==> src/rtl/ks_multiword_add_seq.sv <==
// ks_multiword_add_seq: multi-precision add sequencer for a DW-bit adder.
// It slices the wide operands into DW-bit words, least significant word first,
// and issues each word pair with the chained carry to an external adder. It
// collects each word's sum, rebuilds the wide result and pulses done once.
module ks_multiword_add_seq #(
  parameter int DW      = 4,
  parameter int NWORDS  = 4,
  parameter int ADD_LAT = 1
) (
  input  logic                   clk,
  input  logic                   rst,
  input  logic                   start,
  input  logic [DW*NWORDS-1:0]   op_a,
  input  logic [DW*NWORDS-1:0]   op_b,
  input  logic                   op_cin,
  output logic                   busy,
  output logic                   done,
  output logic [DW*NWORDS-1:0]   result,
  output logic                   result_cout,
  output logic [DW-1:0]          add_a,
  output logic [DW-1:0]          add_b,
  output logic                   add_cin,
  input  logic [DW-1:0]          add_sum,
  input  logic                   add_cout
);

  localparam int W  = DW * NWORDS;
  localparam int IW = (NWORDS > 1) ? $clog2(NWORDS) : 1;
  localparam int CW = (ADD_LAT > 0) ? $clog2(ADD_LAT + 1) : 1;

  typedef enum logic [1:0] {
    S_IDLE,
    S_RUN,
    S_DONE
  } state_e;

  state_e          state_q;
  logic [W-1:0]    op_a_q, op_b_q;
  logic [W-1:0]    words_q;
  logic [W-1:0]    result_q;
  logic            result_cout_q;
  logic [IW-1:0]   idx_q;
  logic [CW-1:0]   cnt_q;
  logic [DW-1:0]   add_a_q, add_b_q;
  logic            add_cin_q;
  logic            busy_q, done_q;

  logic            capture;
  logic            last_word;
  logic [IW-1:0]   idx_nxt;
  logic [W-1:0]    final_words;

  // Window/word bookkeeping and the full result as it will look after the final capture.
  always_comb begin
    // NOTE: every signal gets a default first so no path leaves it unassigned (no latch).
    final_words = words_q;
    final_words[(NWORDS-1)*DW +: DW] = add_sum;
    capture   = (cnt_q == CW'(ADD_LAT));
    last_word = (idx_q == IW'(NWORDS - 1));
    idx_nxt   = idx_q + 1'b1;
  end

  // Sequencer FSM: issue a word, wait out the adder latency, capture, chain the carry.
  // add_cin_q doubles as the chained carry register: it always holds the carry
  // belonging to the word currently in flight.
  always_ff @(posedge clk or negedge rst) begin
    if (!rst) begin
      // NOTE: the partial-sum word store is reset with everything else; it is a few
      // flops, not a RAM, and clearing it keeps an aborted run from leaking stale words.
      state_q       <= S_IDLE;
      op_a_q        <= '0;
      op_b_q        <= '0;
      words_q       <= '0;
      result_q      <= '0;
      result_cout_q <= 1'b0;
      idx_q         <= '0;
      cnt_q         <= '0;
      add_a_q       <= '0;
      add_b_q       <= '0;
      add_cin_q     <= 1'b0;
      busy_q        <= 1'b0;
      done_q        <= 1'b0;
    end else begin
      // NOTE: non-blocking assignments throughout, so every register sees pre-edge values.
      done_q <= 1'b0;
      case (state_q)
        S_IDLE: begin
          if (start) begin
            op_a_q    <= op_a;
            op_b_q    <= op_b;
            idx_q     <= '0;
            cnt_q     <= '0;
            add_a_q   <= op_a[DW-1:0];
            add_b_q   <= op_b[DW-1:0];
            add_cin_q <= op_cin;
            busy_q    <= 1'b1;
            state_q   <= S_RUN;
          end
        end
        S_RUN: begin
          if (!capture) begin
            cnt_q <= cnt_q + 1'b1;
          end else begin
            cnt_q <= '0;
            words_q[idx_q*DW +: DW] <= add_sum;
            if (last_word) begin
              result_q      <= final_words;
              result_cout_q <= add_cout;
              done_q        <= 1'b1;
              state_q       <= S_DONE;
            end else begin
              // Next word goes out on the same edge, so there is no dead cycle.
              idx_q     <= idx_nxt;
              add_a_q   <= op_a_q[idx_nxt*DW +: DW];
              add_b_q   <= op_b_q[idx_nxt*DW +: DW];
              add_cin_q <= add_cout;
            end
          end
        end
        S_DONE: begin
          busy_q  <= 1'b0;
          state_q <= S_IDLE;
        end
        default: begin
          busy_q  <= 1'b0;
          state_q <= S_IDLE;
        end
      endcase
    end
  end

  assign busy        = busy_q;
  assign done        = done_q;
  assign result      = result_q;
  assign result_cout = result_cout_q;
  assign add_a       = add_a_q;
  assign add_b       = add_b_q;
  assign add_cin     = add_cin_q;

endmodule

==> config.mk <==
export PLATFORM = asap7
export DESIGN_NAME = ks_multiword_add_seq
export DESIGN_NICKNAME = d
export VERILOG_FILES = /design/src/rtl/ks_multiword_add_seq.sv
export SDC_FILE = /design/constraint.sdc
export NUM_CORES = 1
export LEC_CHECK = 0
export ABC_AREA = 1
export BUFFER_PORTS_ARGS = -buffer_cell BUFx2_ASAP7_75t_R
export CAP_MARGIN = 20
export CORE_MARGIN = 2
export CORE_UTILIZATION = 55
export CORNER = TC
export CTS_CLUSTER_DIAMETER = 8
export DETAILED_ROUTE_END_ITERATION = 10
export GPL_TIMING_DRIVEN = 0
export PLACE_DENSITY_LB_ADDON = 0.08
export SLEW_MARGIN = 20
export SYNTH_ARGS = -nofsm -noshare
export SYNTH_HDL_FRONTEND = slang
export SYNTH_SLANG_ARGS = --single-unit
==> constraint.sdc <==
# times in ps, capacitances in fF
create_clock -name clk -period 350 [get_ports clk]
set_clock_uncertainty 10 [all_clocks]
set_input_delay 0 -clock clk [delete_from_list [all_inputs] [get_ports clk]]
set_output_delay 0 -clock clk [all_outputs]
set_load 0.5 [all_outputs]
==> metrics.md, run 1 <==
| Metric | Value |
|---|---|
| Top Usage Layer GRT | `M3` |
| Initial Util | `0.5727` |
| Pin count of the biggest net entering global routing | `37` |
| WL/cell | `1.709 um` |
| DIE AREA | `205.3 um2` |
| Critical path data required time | `389 ps` |
| First-pass GRT wire length | `2126 um` |
| Slowest cell on the critical path | `DFFASRHQNx1` |
| Number of synthesis warnings | `1` |
| DRC errors left | `0` |
| Crit-path max FO | `10` |
| DP Area | `69.79 um2` |
| Data arrival, critical path | `339 ps` |
| Tmin final | `300.0 ps` |
| Final instance area | `82.74 um2` |
| M2 GRT Util | `0.1514` |
| DR vias | `4592` |
| # resized after CTS | `0` |
| Final GP Congestion | `0.5446` |
| Length of routed M3 wiring | `744 um` |
| Largest stage delay, worst path | `82 ps` |
| Critical Setup Path Class | `reg -> reg` |
| GR Overflow Total | `0` |
| Worst path cell trace | `INVx1 > NOR2x1 > BUFx2 > INVx1 > OAI21x1 > BUFx2 > OAI21x1 > BUFx2` |
| Die width | `14.33 um` |
| Register area share after synthesis | `0.4973` |
| CTS tree | `built` |
| Total negative setup slack | `0 ps` |
| Max-cap violations | `0` |
| Clock Sinks | `77` |
| Worst Tran Pin Value | `77.75 ps` |
| IO buf count | `68` |
| R2R cell count | `8` |
| Vias in the first global route | `4415` |
| Worst-skew pair later-pin latency | `65 ps` |
| Vias/cell | `5.776` |
| Antenna Nets Post-Route | `0` |
| DR iter-0 viols | `90` |
| Crit path launch type | `register` |
| Cell Area, Synth | `58.70 um2` |
| Most common cell after layout, fill and taps aside | `BUFx2` |
| Max Fclk | `3334 MHz` |
| Leakage | `0.05484 uW` |
| Worst setup endpoint | `add_cin$_DFFE_PN0P_` |
| N_diodes | `0` |
| Crit path from | `state_q[1]$_DFFE_PN0P_` |
| Peak supply drop | `7062 uV` |
| Worst Hold Class | `in -> reg` |
| M2 WL | `418 um` |
| Post-synthesis register bit count | `77` |
| RSZ-0062 raised after global routing | `no` |
| Final setup viols | `0` |
| Die Span Y | `14.33 um` |
| Unique cell type count in the Yosys netlist | `20` |
| Avg Cell Area, Syn | `0.1457 um2` |
| Gr usage total | `0.07859` |
| Core box area | `102.5 um2` |
| Pwr Density | `18240 mW/mm2` |
| Critical R2R Capture | `add_cin$_DFFE_PN0P_` |
| GRT M4 Usage | `0.02488` |
| Final period util | `0.8571` |
| Boundary pin count | `69` |
| M4 wire length | `135 um` |
| CTS root buf | `BUFx2` |
| CTS H-tree depth | `3` |
| Rel. slew slack | `0.7570` |
| Hold Vio Cnt, Final | `0` |
| Worst r2r src | `state_q[1]$_DFFE_PN0P_` |
| CP Capture Type | `register` |
| Final HPWL DP | `886.4 um` |
| WL final | `1359 um` |
| Rows | `37` |
| Slew Limit Fails | `0` |
| Synth-to-Final Area Change | `40.96%` |
| GRT M3 Usage | `0.1763` |
| DRT Pass-1 Iters | `4` |
| Bufs on Longest Clock Path | `2` |
| Status | `finished, final reports clean` |
| Most frequent cells in the layout | `251 x BUFx2, 77 x DFFASRHQNx1, 77 x TIEHIx1` |
| Post-Syn Instances | `403` |
| Num CTS Buffers | `9` |
| R2r setup slk | `50 ps` |
| Clock-pin slew on the worst setup and hold paths | `38 ps` |
| Critical path's most frequent cell | `BUFx2` |
| Nets | `757` |
| Fraction of layout cells with a size suffix above 1 | `0.4064` |
metrics by stage:
step                hold slack, ps  power [uW]  utilization  instances  setup slack (ps)
finish                       4.816        1509       0.8073        795             50.02
global route                 1.242        1572       0.8073        795             41.78
CTS                         -13.08        1499       0.7881        768             53.63
detailed placement          -5.331        1260       0.6809        623             68.54
global placement             14.60        1248       0.6745        621             70.42
floorplan                   -31.16        1126            -        479             91.08
state kept, by name (all words and copies together), names as in the netlist:
signal	cells
add_b	4
state_q	2
result	16
add_a	4
capture	1
idx_q	2
busy	1
done	1
op_a_q	16
op_b_q	16
add_cin	1
words_q	12
result_cout	1
synth_stat cells, drive strengths merged:
cell,count,area [um2]
OAI21,21,2.449
OA21,13,1.327
BUF,24,2.216
TIEHI,1,0.04374
AND3,2,0.1750
OR3,13,1.137
AO21,61,5.336
NOR3,8,1.283
NAND3,20,3.208
NOR2,50,4.491
NAND2,53,5.161
DFFASRHQN,77,29.19
INV,60,2.683
per-layer routing:
metal  part of all wire  vias to the layer above
M1                    -                     1814
M2                 0.31                     2444
M3                 0.55                      285
M4                0.099                       49
M5                0.044                        0
M6                    0                        0
M7                    0                        -
cell families after synthesis:
logic type,synth area share
AO/OA/AOI/OAI,0.1552
buffers and inverters,0.08346
flip-flops,0.4973
other,0.0007452
AND/OR/NAND/NOR,0.2633
cell type report:
cell class,instances,area (um2)
flip-flops and latches,77,29.19
multi-input cells,241,24.57
tie cells,77,3.368
well taps,74,2.158
repair buffers,226,16.99
clock buffers,16,1.575
plain buffers,24,2.216
inverters,60,2.683
fillers,492,19.76
power breakdown:
part           total, uW  internal, uW  switching [uW]
clock network        157          72.0            84.9
logic                828           395             433
registers            524           443            81.9
repair_timing:
action                                 CTS  global route
endpoints found under the hold margin  135            28
hold buffers                           129            27
setup buffers                            0             0
worst min-delay path by stage:
stage	start	to	slack [ps]	cells after the start
detailed placement	rst	result[5]$_DFFE_PN0P_	-5	1
global placement	op_b[10]	op_b_q[10]$_DFFE_PN0P_	15	2
finish	op_b[14]	op_b_q[14]$_DFFE_PN0P_	5	6
floorplan	rst	add_a[0]$_DFFE_PN0P_	-31	0
global route	op_b[14]	op_b_q[14]$_DFFE_PN0P_	1	6
CTS	op_cin	add_cin$_DFFE_PN0P_	-13	6
worst max-delay path: cells and delay by family, from the launching register on:
family                 cells  cell delay (ps)
AO/OA/AOI/OAI              2               24
AND/OR/NAND/NOR            1               24
buffers and inverters      5              143
flip-flops                 1               82
Note: power is estimated with default switching activity, not from simulation.
==> run 2, diff against run 1 <==
- ABC_AREA: 1 -> not set
==> metrics.md, run 2 <==
| Metric | Value |
|---|---|
| Most frequent cells in the layout | `256 x BUFx2, 77 x DFFASRHQNx1, 77 x TIEHIx1` |
| GRT M4 Usage | `0.02600 (+0.001118)` |
| Crit path from | `state_q[0]$_DFFE_PN0P_` |
| R2R cell count | `9 (+1)` |
| Post-synth top cells | `77 x DFFASRHQNx1, 50 x INVx1, 43 x NAND2x1` |
| Most common cell in the synthesized netlist | `DFFASRHQNx1` |
| DRT Pass-1 Iters | `4 (unchanged)` |
| Worst r2r src | `state_q[0]$_DFFE_PN0P_` |
| Worst-skew pair later-pin latency | `68 ps (+2 ps)` |
| Max Fclk | `3392 MHz (+1.8%)` |
| M2 GRT Util | `0.1829 (+0.03153)` |
| Antenna Nets Post-Route | `0 (unchanged)` |
| Post-Syn Instances | `356 (-12%)` |
| Worst Tran Pin Value | `133.7 ps (+55.94 ps)` |
| Worst Hold Class | `in -> reg` |
| Data arrival, critical path | `333 ps (-6 ps)` |
| Vias/cell | `6.226 (+7.8%)` |
| Final GP Congestion | `0.5531 (+1.6%)` |
| Pin count of the biggest net entering global routing | `35 (-5.4%)` |
| Vias in the first global route | `4146 (-6.1%)` |
| Slew Limit Fails | `0 (unchanged)` |
| Top Usage Layer GRT | `M2` |
| Critical Setup Path Class | `reg -> reg` |
| Top FF cell, synth | `DFFASRHQNx1` |
| Nets | `719 (-5.0%)` |
| Clock-pin slew on the worst setup and hold paths | `43 ps (+5 ps)` |
| GR Overflow Total | `0 (unchanged)` |
| Setup repair bufs after CTS | `0 (unchanged)` |
| Synth async-reset ratio | `1.000 (unchanged)` |
| CTS tree | `built` |
| Register area share after synthesis | `0.5430 (+0.04572)` |
| Worst setup endpoint | `result_cout$_DFFE_PN0P_` |
| Worst path cell trace | `BUFx6f > INVx4 > NAND2x1 > OR4x2 > INVx4 > BUFx12f > AND2x4 > BUFx2 > AO21x2` |
| Total negative setup slack | `0 ps (unchanged)` |
| Pwr Density | `18470 mW/mm2 (+1.3%)` |
| WL/cell | `1.865 um (+9.1%)` |
| Final HPWL DP | `833.1 um (-6.0%)` |
| Rel. slew slack | `0.5822 (-0.1748)` |
| Rows | `36 (-2.7%)` |
| DR vias | `4701 (+2.4%)` |
| Status | `finished, final reports clean` |
| Cell Area, Synth | `53.76 um2 (-8.4%)` |
| Fraction of layout cells with a size suffix above 1 | `0.5139 (+0.1075)` |
| Non-filler cells, final | `755 (-5.0%)` |
| DRC errors left | `0 (unchanged)` |
| Top post-synthesis cells by area | `DFFASRHQNx1 54%, NAND2x1 7.0%, AO21x1 5.7%, OA211x2 5.6%, NOR2x1 5.4%` |
| Gr usage total | `0.08115 (+0.002560)` |
| Post-synthesis register bit count | `77 (unchanged)` |
| Area occupied by multi-input gates | `19.84 um2 (-19%)` |
| CP Capture Type | `register` |
| Cells after DPL | `574 (-7.9%)` |
| Final period util | `0.8422 (-0.01484)` |
| CTS H-tree depth | `3 (unchanged)` |
| Share of the synthesized area in the top cell type | `0.5430 (+0.04572)` |
| Num CTS Buffers | `9 (unchanged)` |
| Critical path data required time | `388 ps (about the same)` |
| Hold Vio Cnt, Final | `0 (unchanged)` |
| Crit-path max FO | `10 (unchanged)` |
| Area leader, netlist | `DFFASRHQNx1` |
| Clock Sinks | `77 (unchanged)` |
| Critical R2R Capture | `result_cout$_DFFE_PN0P_` |
| Unique cell type count in the Yosys netlist | `26 (+30%)` |
| Peak supply drop | `7213 uV (+2.1%)` |
| Finished Core Util | `0.8213 (+0.01402)` |
| R2r setup slk | `55 ps (+5 ps)` |
| DIE AREA | `192.8 um2 (-6.1%)` |
| IO buf count | `68 (unchanged)` |
| Tmin final | `294.8 ps (-5.195 ps)` |
| First-pass GRT wire length | `2058 um (-3.2%)` |
| Critical path's most frequent cell | `INVx4` |
| CTS root buf | `BUFx2` |
| Slowest cell on the critical path | `DFFASRHQNx1` |
| Synth-to-Final Area Change | `45.95%` |
| Die Span Y | `13.89 um (-3.1%)` |
| GRT M3 Usage | `0.1612 (-0.01518)` |
| DR iter-0 viols | `157 (+74%)` |
| Most common cell after layout, fill and taps aside | `BUFx2` |
| Max-cap violations | `0 (unchanged)` |
| Crit path launch type | `register` |
| Leakage | `0.05490 uW (+0.11%)` |
| Bufs on Longest Clock Path | `2 (unchanged)` |
| RSZ-0062 raised after global routing | `no` |
| # resized after CTS | `0 (unchanged)` |
| WL final | `1408 um (+3.6%)` |
| Number of fill cells in the layout | `407 (-17%)` |
| Number of synthesis warnings | `1 (unchanged)` |
| Boundary pin count | `69 (unchanged)` |
| Avg Cell Area, Syn | `0.1510 um2 (+3.7%)` |
| Largest stage delay, worst path | `66 ps (-16 ps)` |
| Die width | `13.89 um (-3.1%)` |
| Core box area | `95.53 um2 (-6.8%)` |
| Initial Util | `0.5627 (-0.009965)` |
| Final setup viols | `0 (unchanged)` |
| N_diodes | `0 (unchanged)` |
| Register area | `29.19 um2 (unchanged)` |
-- run 2: stage by stage --
stage	total power, uW	hold slack (ps)	instance area, um2	setup slack [ps]
after CTS	1417	-46.88	75.25	70.74
after global placement	1162	14.57	64.14	79.80
after floorplan	1042	-31.16	57.08	93.93
after global routing	1499	-0.3806	78.46	48.95
final	1449	2.055	78.46	55.21
after detailed placement	1174	1.908	64.74	78.37
-- run 2: timing repair --
| item | 4_1_cts | 5_1_grt |
|---|---|---|
| hold endpoints to repair | 136 | 41 |
| hold buffers | 121 | 44 |
| endpoints found under the setup margin | 0 | 0 |
-- run 2: cell families (layout without fill, tap and decap cells) --
logic type | after synthesis | in the layout | share of synthesized area
AOI/OAI and AO/OA | 102 | 102 | 0.1985
xor gates and xnor gates | 1 | 1 | 0.002983
buffers and inverters | 77 | 328 | 0.08706
DFF | 77 | 77 | 0.5430
other | 1 | 77 | 0.0008137
and+or+nand+nor | 98 | 98 | 0.1676
-- run 2: worst min path at each step --
stage	endpoint	startpoint	cells past startpoint
after floorplan	add_a[0]$_DFFE_PN0P_	rst	0
final	op_b_q[13]$_DFFE_PN0P_	op_b[13]	6
after detailed placement	op_a_q[5]$_DFFE_PN0P_	rst	1
after global placement	op_b_q[6]$_DFFE_PN0P_	op_b[6]	2
after CTS	state_q[0]$_DFFE_PN0P_	start	2
after global routing	op_b_q[13]$_DFFE_PN0P_	op_b[13]	6
-- run 2: critical path: cells and delay by family (launching register included) --
family | cells | cell delay [ps]
buffers and inverters | 5 | 93
and+or+nand+nor | 3 | 92
DFF | 1 | 66
AOI/OAI and AO/OA | 1 | 15
-- run 2: final cells by class --
cell class / count / area share
well taps: 72 / 0.02676
clock inverters: 2 / 0.002044
clock buffers: 14 / 0.01951
multi-input cells: 201 / 0.2529
flip-flops and latches: 77 / 0.3721
repair buffers: 235 / 0.2241
inverters: 52 / 0.03011
tie cells: 77 / 0.04293
plain buffers: 25 / 0.02955
-- run 2: power breakdown --
part	switching, uW	internal, uW	leakage [uW]
clock	90.5	75.9	0.00199
combinational	326	430	0.0393
sequential	81.7	446	0.0136
total	498	951	0.0549
-- run 2: metal layers --
layer,wire (um),share of wire,up-vias
M1,-,-,1722
M2,455,0.32,2502
M3,711,0.50,423
M4,177,0.13,54
M5,63,0.045,0
M6,0,0,0
M7,0,0,-
==> run 3, diff against run 2 <==
- CORE_UTILIZATION: 55 -> 51
- clock period: 350 -> 250 ps (I/O delays scaled with it)
==> metrics.md, run 3 (synthesis results as in run 2) <==
| Metric | Value |
|---|---|
| Finished Core Util | `0.7948 (-0.02648)` |
| Clock Sinks | `77 (unchanged)` |
| WL/cell | `1.812 um (-2.8%)` |
| P_sw | `692.2 uW (+39%)` |
| Final period util | `1.062 (+0.2193)` |
| Die Span Y | `14.27 um (+2.7%)` |
| Clock network power share | `0.109 (-0.006)` |
| Crit-path max FO | `5 (-5)` |
| WL final | `1397 um (-0.78%)` |
| Peak supply drop | `8962 uV (+24%)` |
| Nets | `734 (+2.1%)` |
| Worst Tran Pin Value | `111.1 ps (-22.63 ps)` |
| Switching part of the total | `0.3436 (about the same)` |
| DRT Pass-1 Iters | `4 (unchanged)` |
| Seq pwr share | `0.367 (+0.003)` |
| Fin worst setup slack | `-15.39 ps (-70.60 ps)` |
| CTS tree | `built` |
| Critical path data required time | `290 ps (-98 ps)` |
| Die width | `14.27 um (+2.7%)` |
| Non-filler cells, final | `771 (+2.1%)` |
| Data arrival, critical path | `305 ps (-28 ps)` |
| Pint | `1322 uW (+39%)` |
| Core box area | `102.0 um2 (+6.7%)` |
| Final HPWL DP | `837.6 um (+0.54%)` |
| GR Overflow Total | `0 (unchanged)` |
| Clock-pin slew on the worst setup and hold paths | `40 ps (-3 ps)` |
| Boundary pin count | `69 (unchanged)` |
| DIE AREA | `203.5 um2 (+5.5%)` |
| IO buf count | `68 (unchanged)` |
| Rel. slew slack | `0.6529 (+0.07072)` |
| Worst path cell trace | `BUFx6f > INVx4 > NAND2x2 > OR4x2 > INVx4 > BUFx12f > AND2x4 > AO21x2` |
| CTS root buf | `BUFx2` |
| Fraction of layout cells with a size suffix above 1 | `0.5366 (+0.02268)` |
| Critical path's most frequent cell | `INVx4` |
| Largest stage delay, worst path | `69 ps (+3 ps)` |
| Final GP Congestion | `0.5535 (about the same)` |
| Bufs on Longest Clock Path | `2 (unchanged)` |
| Hold Vio Cnt, Final | `0 (unchanged)` |
| Status | `finished with violations` |
| Slew Limit Fails | `0 (unchanged)` |
| Crit path launch type | `register` |
| Pwr Density | `24860 mW/mm2 (+35%)` |
| Num CTS Buffers | `9 (unchanged)` |
| Worst Hold Class | `in -> reg` |
| N_diodes | `0 (unchanged)` |
| RSZ-0062 raised after global routing | `yes` |
| Initial Util | `0.5272 (-0.03549)` |
| Antenna Nets Post-Route | `0 (unchanged)` |
| Vias in the first global route | `4001 (-3.5%)` |
| Most frequent cells in the layout | `251 x BUFx2, 77 x DFFASRHQNx1, 77 x TIEHIx1` |
| DR iter-0 viols | `108 (-31%)` |
| Vias/cell | `6.084 (-2.3%)` |
| Combinational share of power | `0.523 (+0.002)` |
| Cells after DPL | `576 (+0.35%)` |
| CP Capture Type | `register` |
| Max Fclk | `3768 MHz (+11%)` |
| Tmin final | `265.4 ps (-29.40 ps)` |
| Failing checks | `negative setup slack` |
| Rows | `37 (+2.8%)` |
| Max-cap violations | `0 (unchanged)` |
| Final setup viols | `33 (+33)` |
| Most common cell after layout, fill and taps aside | `BUFx2` |
| Power, Total | `2015 uW (+39%)` |
| CTS H-tree depth | `3 (unchanged)` |
| Critical Setup Path Class | `reg -> reg` |
| Worst-skew pair later-pin latency | `68 ps (about the same)` |
| First-pass GRT wire length | `1984 um (-3.6%)` |
| Synth-to-Final Area Change | `50.75%` |
| Slowest cell on the critical path | `DFFASRHQNx1` |
| DR vias | `4691 (-0.21%)` |
| Fin Hold WS | `3.204 ps (+1.149 ps)` |
| Pin count of the biggest net entering global routing | `36 (+2.9%)` |
| Leakage | `0.05961 uW (+8.6%)` |
| DRC errors left | `0 (unchanged)` |
| Gr usage total | `0.07413 (-0.007021)` |
run 3: worst paths after layout:
path	to	slack, ps	start	cells after the start
worst min-delay path	op_a_q[6]$_DFFE_PN0P_	3	op_a[6]	6
worst max register to register	result[14]$_DFFE_PN0P_	-15	state_q[0]$_DFFE_PN0P_	8
worst max-delay path	result[14]$_DFFE_PN0P_	-15	state_q[0]$_DFFE_PN0P_	8
min in group asynchronous	op_a_q[8]$_DFFE_PN0P_	5	rst	6
max in group asynchronous	add_b[2]$_DFFE_PN0P_	130	rst	7
worst min register to register	result[8]$_DFFE_PN0P_	57	words_q[8]$_DFFE_PN0P_	2
run 3: routing by layer:
layer | track usage | wire length [um] | share of wire
M4 | 0.02897 | 147 | 0.11
M5 | 0.02634 | 53 | 0.038
M2 | 0.1656 | 469 | 0.34
M7 | 0 | 0 | 0
M6 | 0 | 0 | 0
M3 | 0.1428 | 726 | 0.52
run 3: area by class of cell:
| type | instances | area (um2) |
|---|---|---|
| well taps | 74 | 2.158 |
| multi-input cells | 202 | 20.31 |
| clock buffers | 13 | 1.341 |
| inverters | 52 | 2.391 |
| clock inverters | 2 | 0.1604 |
| tie cells | 77 | 3.368 |
| fillers | 470 | 20.92 |
| plain buffers | 25 | 3.222 |
| repair buffers | 249 | 18.90 |
| flip-flops and latches | 77 | 29.19 |
run 3: what timing repair did:
item | 4_1_cts | 5_1_grt
setup buffers | 4 | 4
resized for setup | 18 | 23
setup endpoints to repair | 62 | 64
cloned | 2 | 3
endpoints found under the hold margin | 136 | 22
hold buffers | 121 | 46
pin swaps | 2 | 6
run 3: per-stage QoR:
step / worst slack [ps] / instance area [um2] / TNS (ps)
after floorplan: -0.8310 / 57.14 / -4.155
after global placement: -20.14 / 64.25 / -312.9
after detailed placement: -20.45 / 64.85 / -365.1
after CTS: -9.820 / 76.38 / -85.10
after global routing: -18.40 / 81.04 / -278.1
final: -15.39 / 81.04 / -188.4
run 3: worst max-delay path, delay by kind of cell (launching register included):
| family | cells | cell delay [ps] |
|---|---|---|
| buffers and inverters | 4 | 74 |
| and+or+nand+nor | 3 | 77 |
| DFF | 1 | 69 |
| AOI/OAI and AO/OA | 1 | 16 |
run 3: power by group through the flow:
stage	Combinational (uW)	Sequential, uW	Clock, uW
after floorplan	727	734	0
after global placement	884	746	0
after detailed placement	896	748	0
after CTS	988	736	219
after global routing	1110	750	232
final	1050	740	220
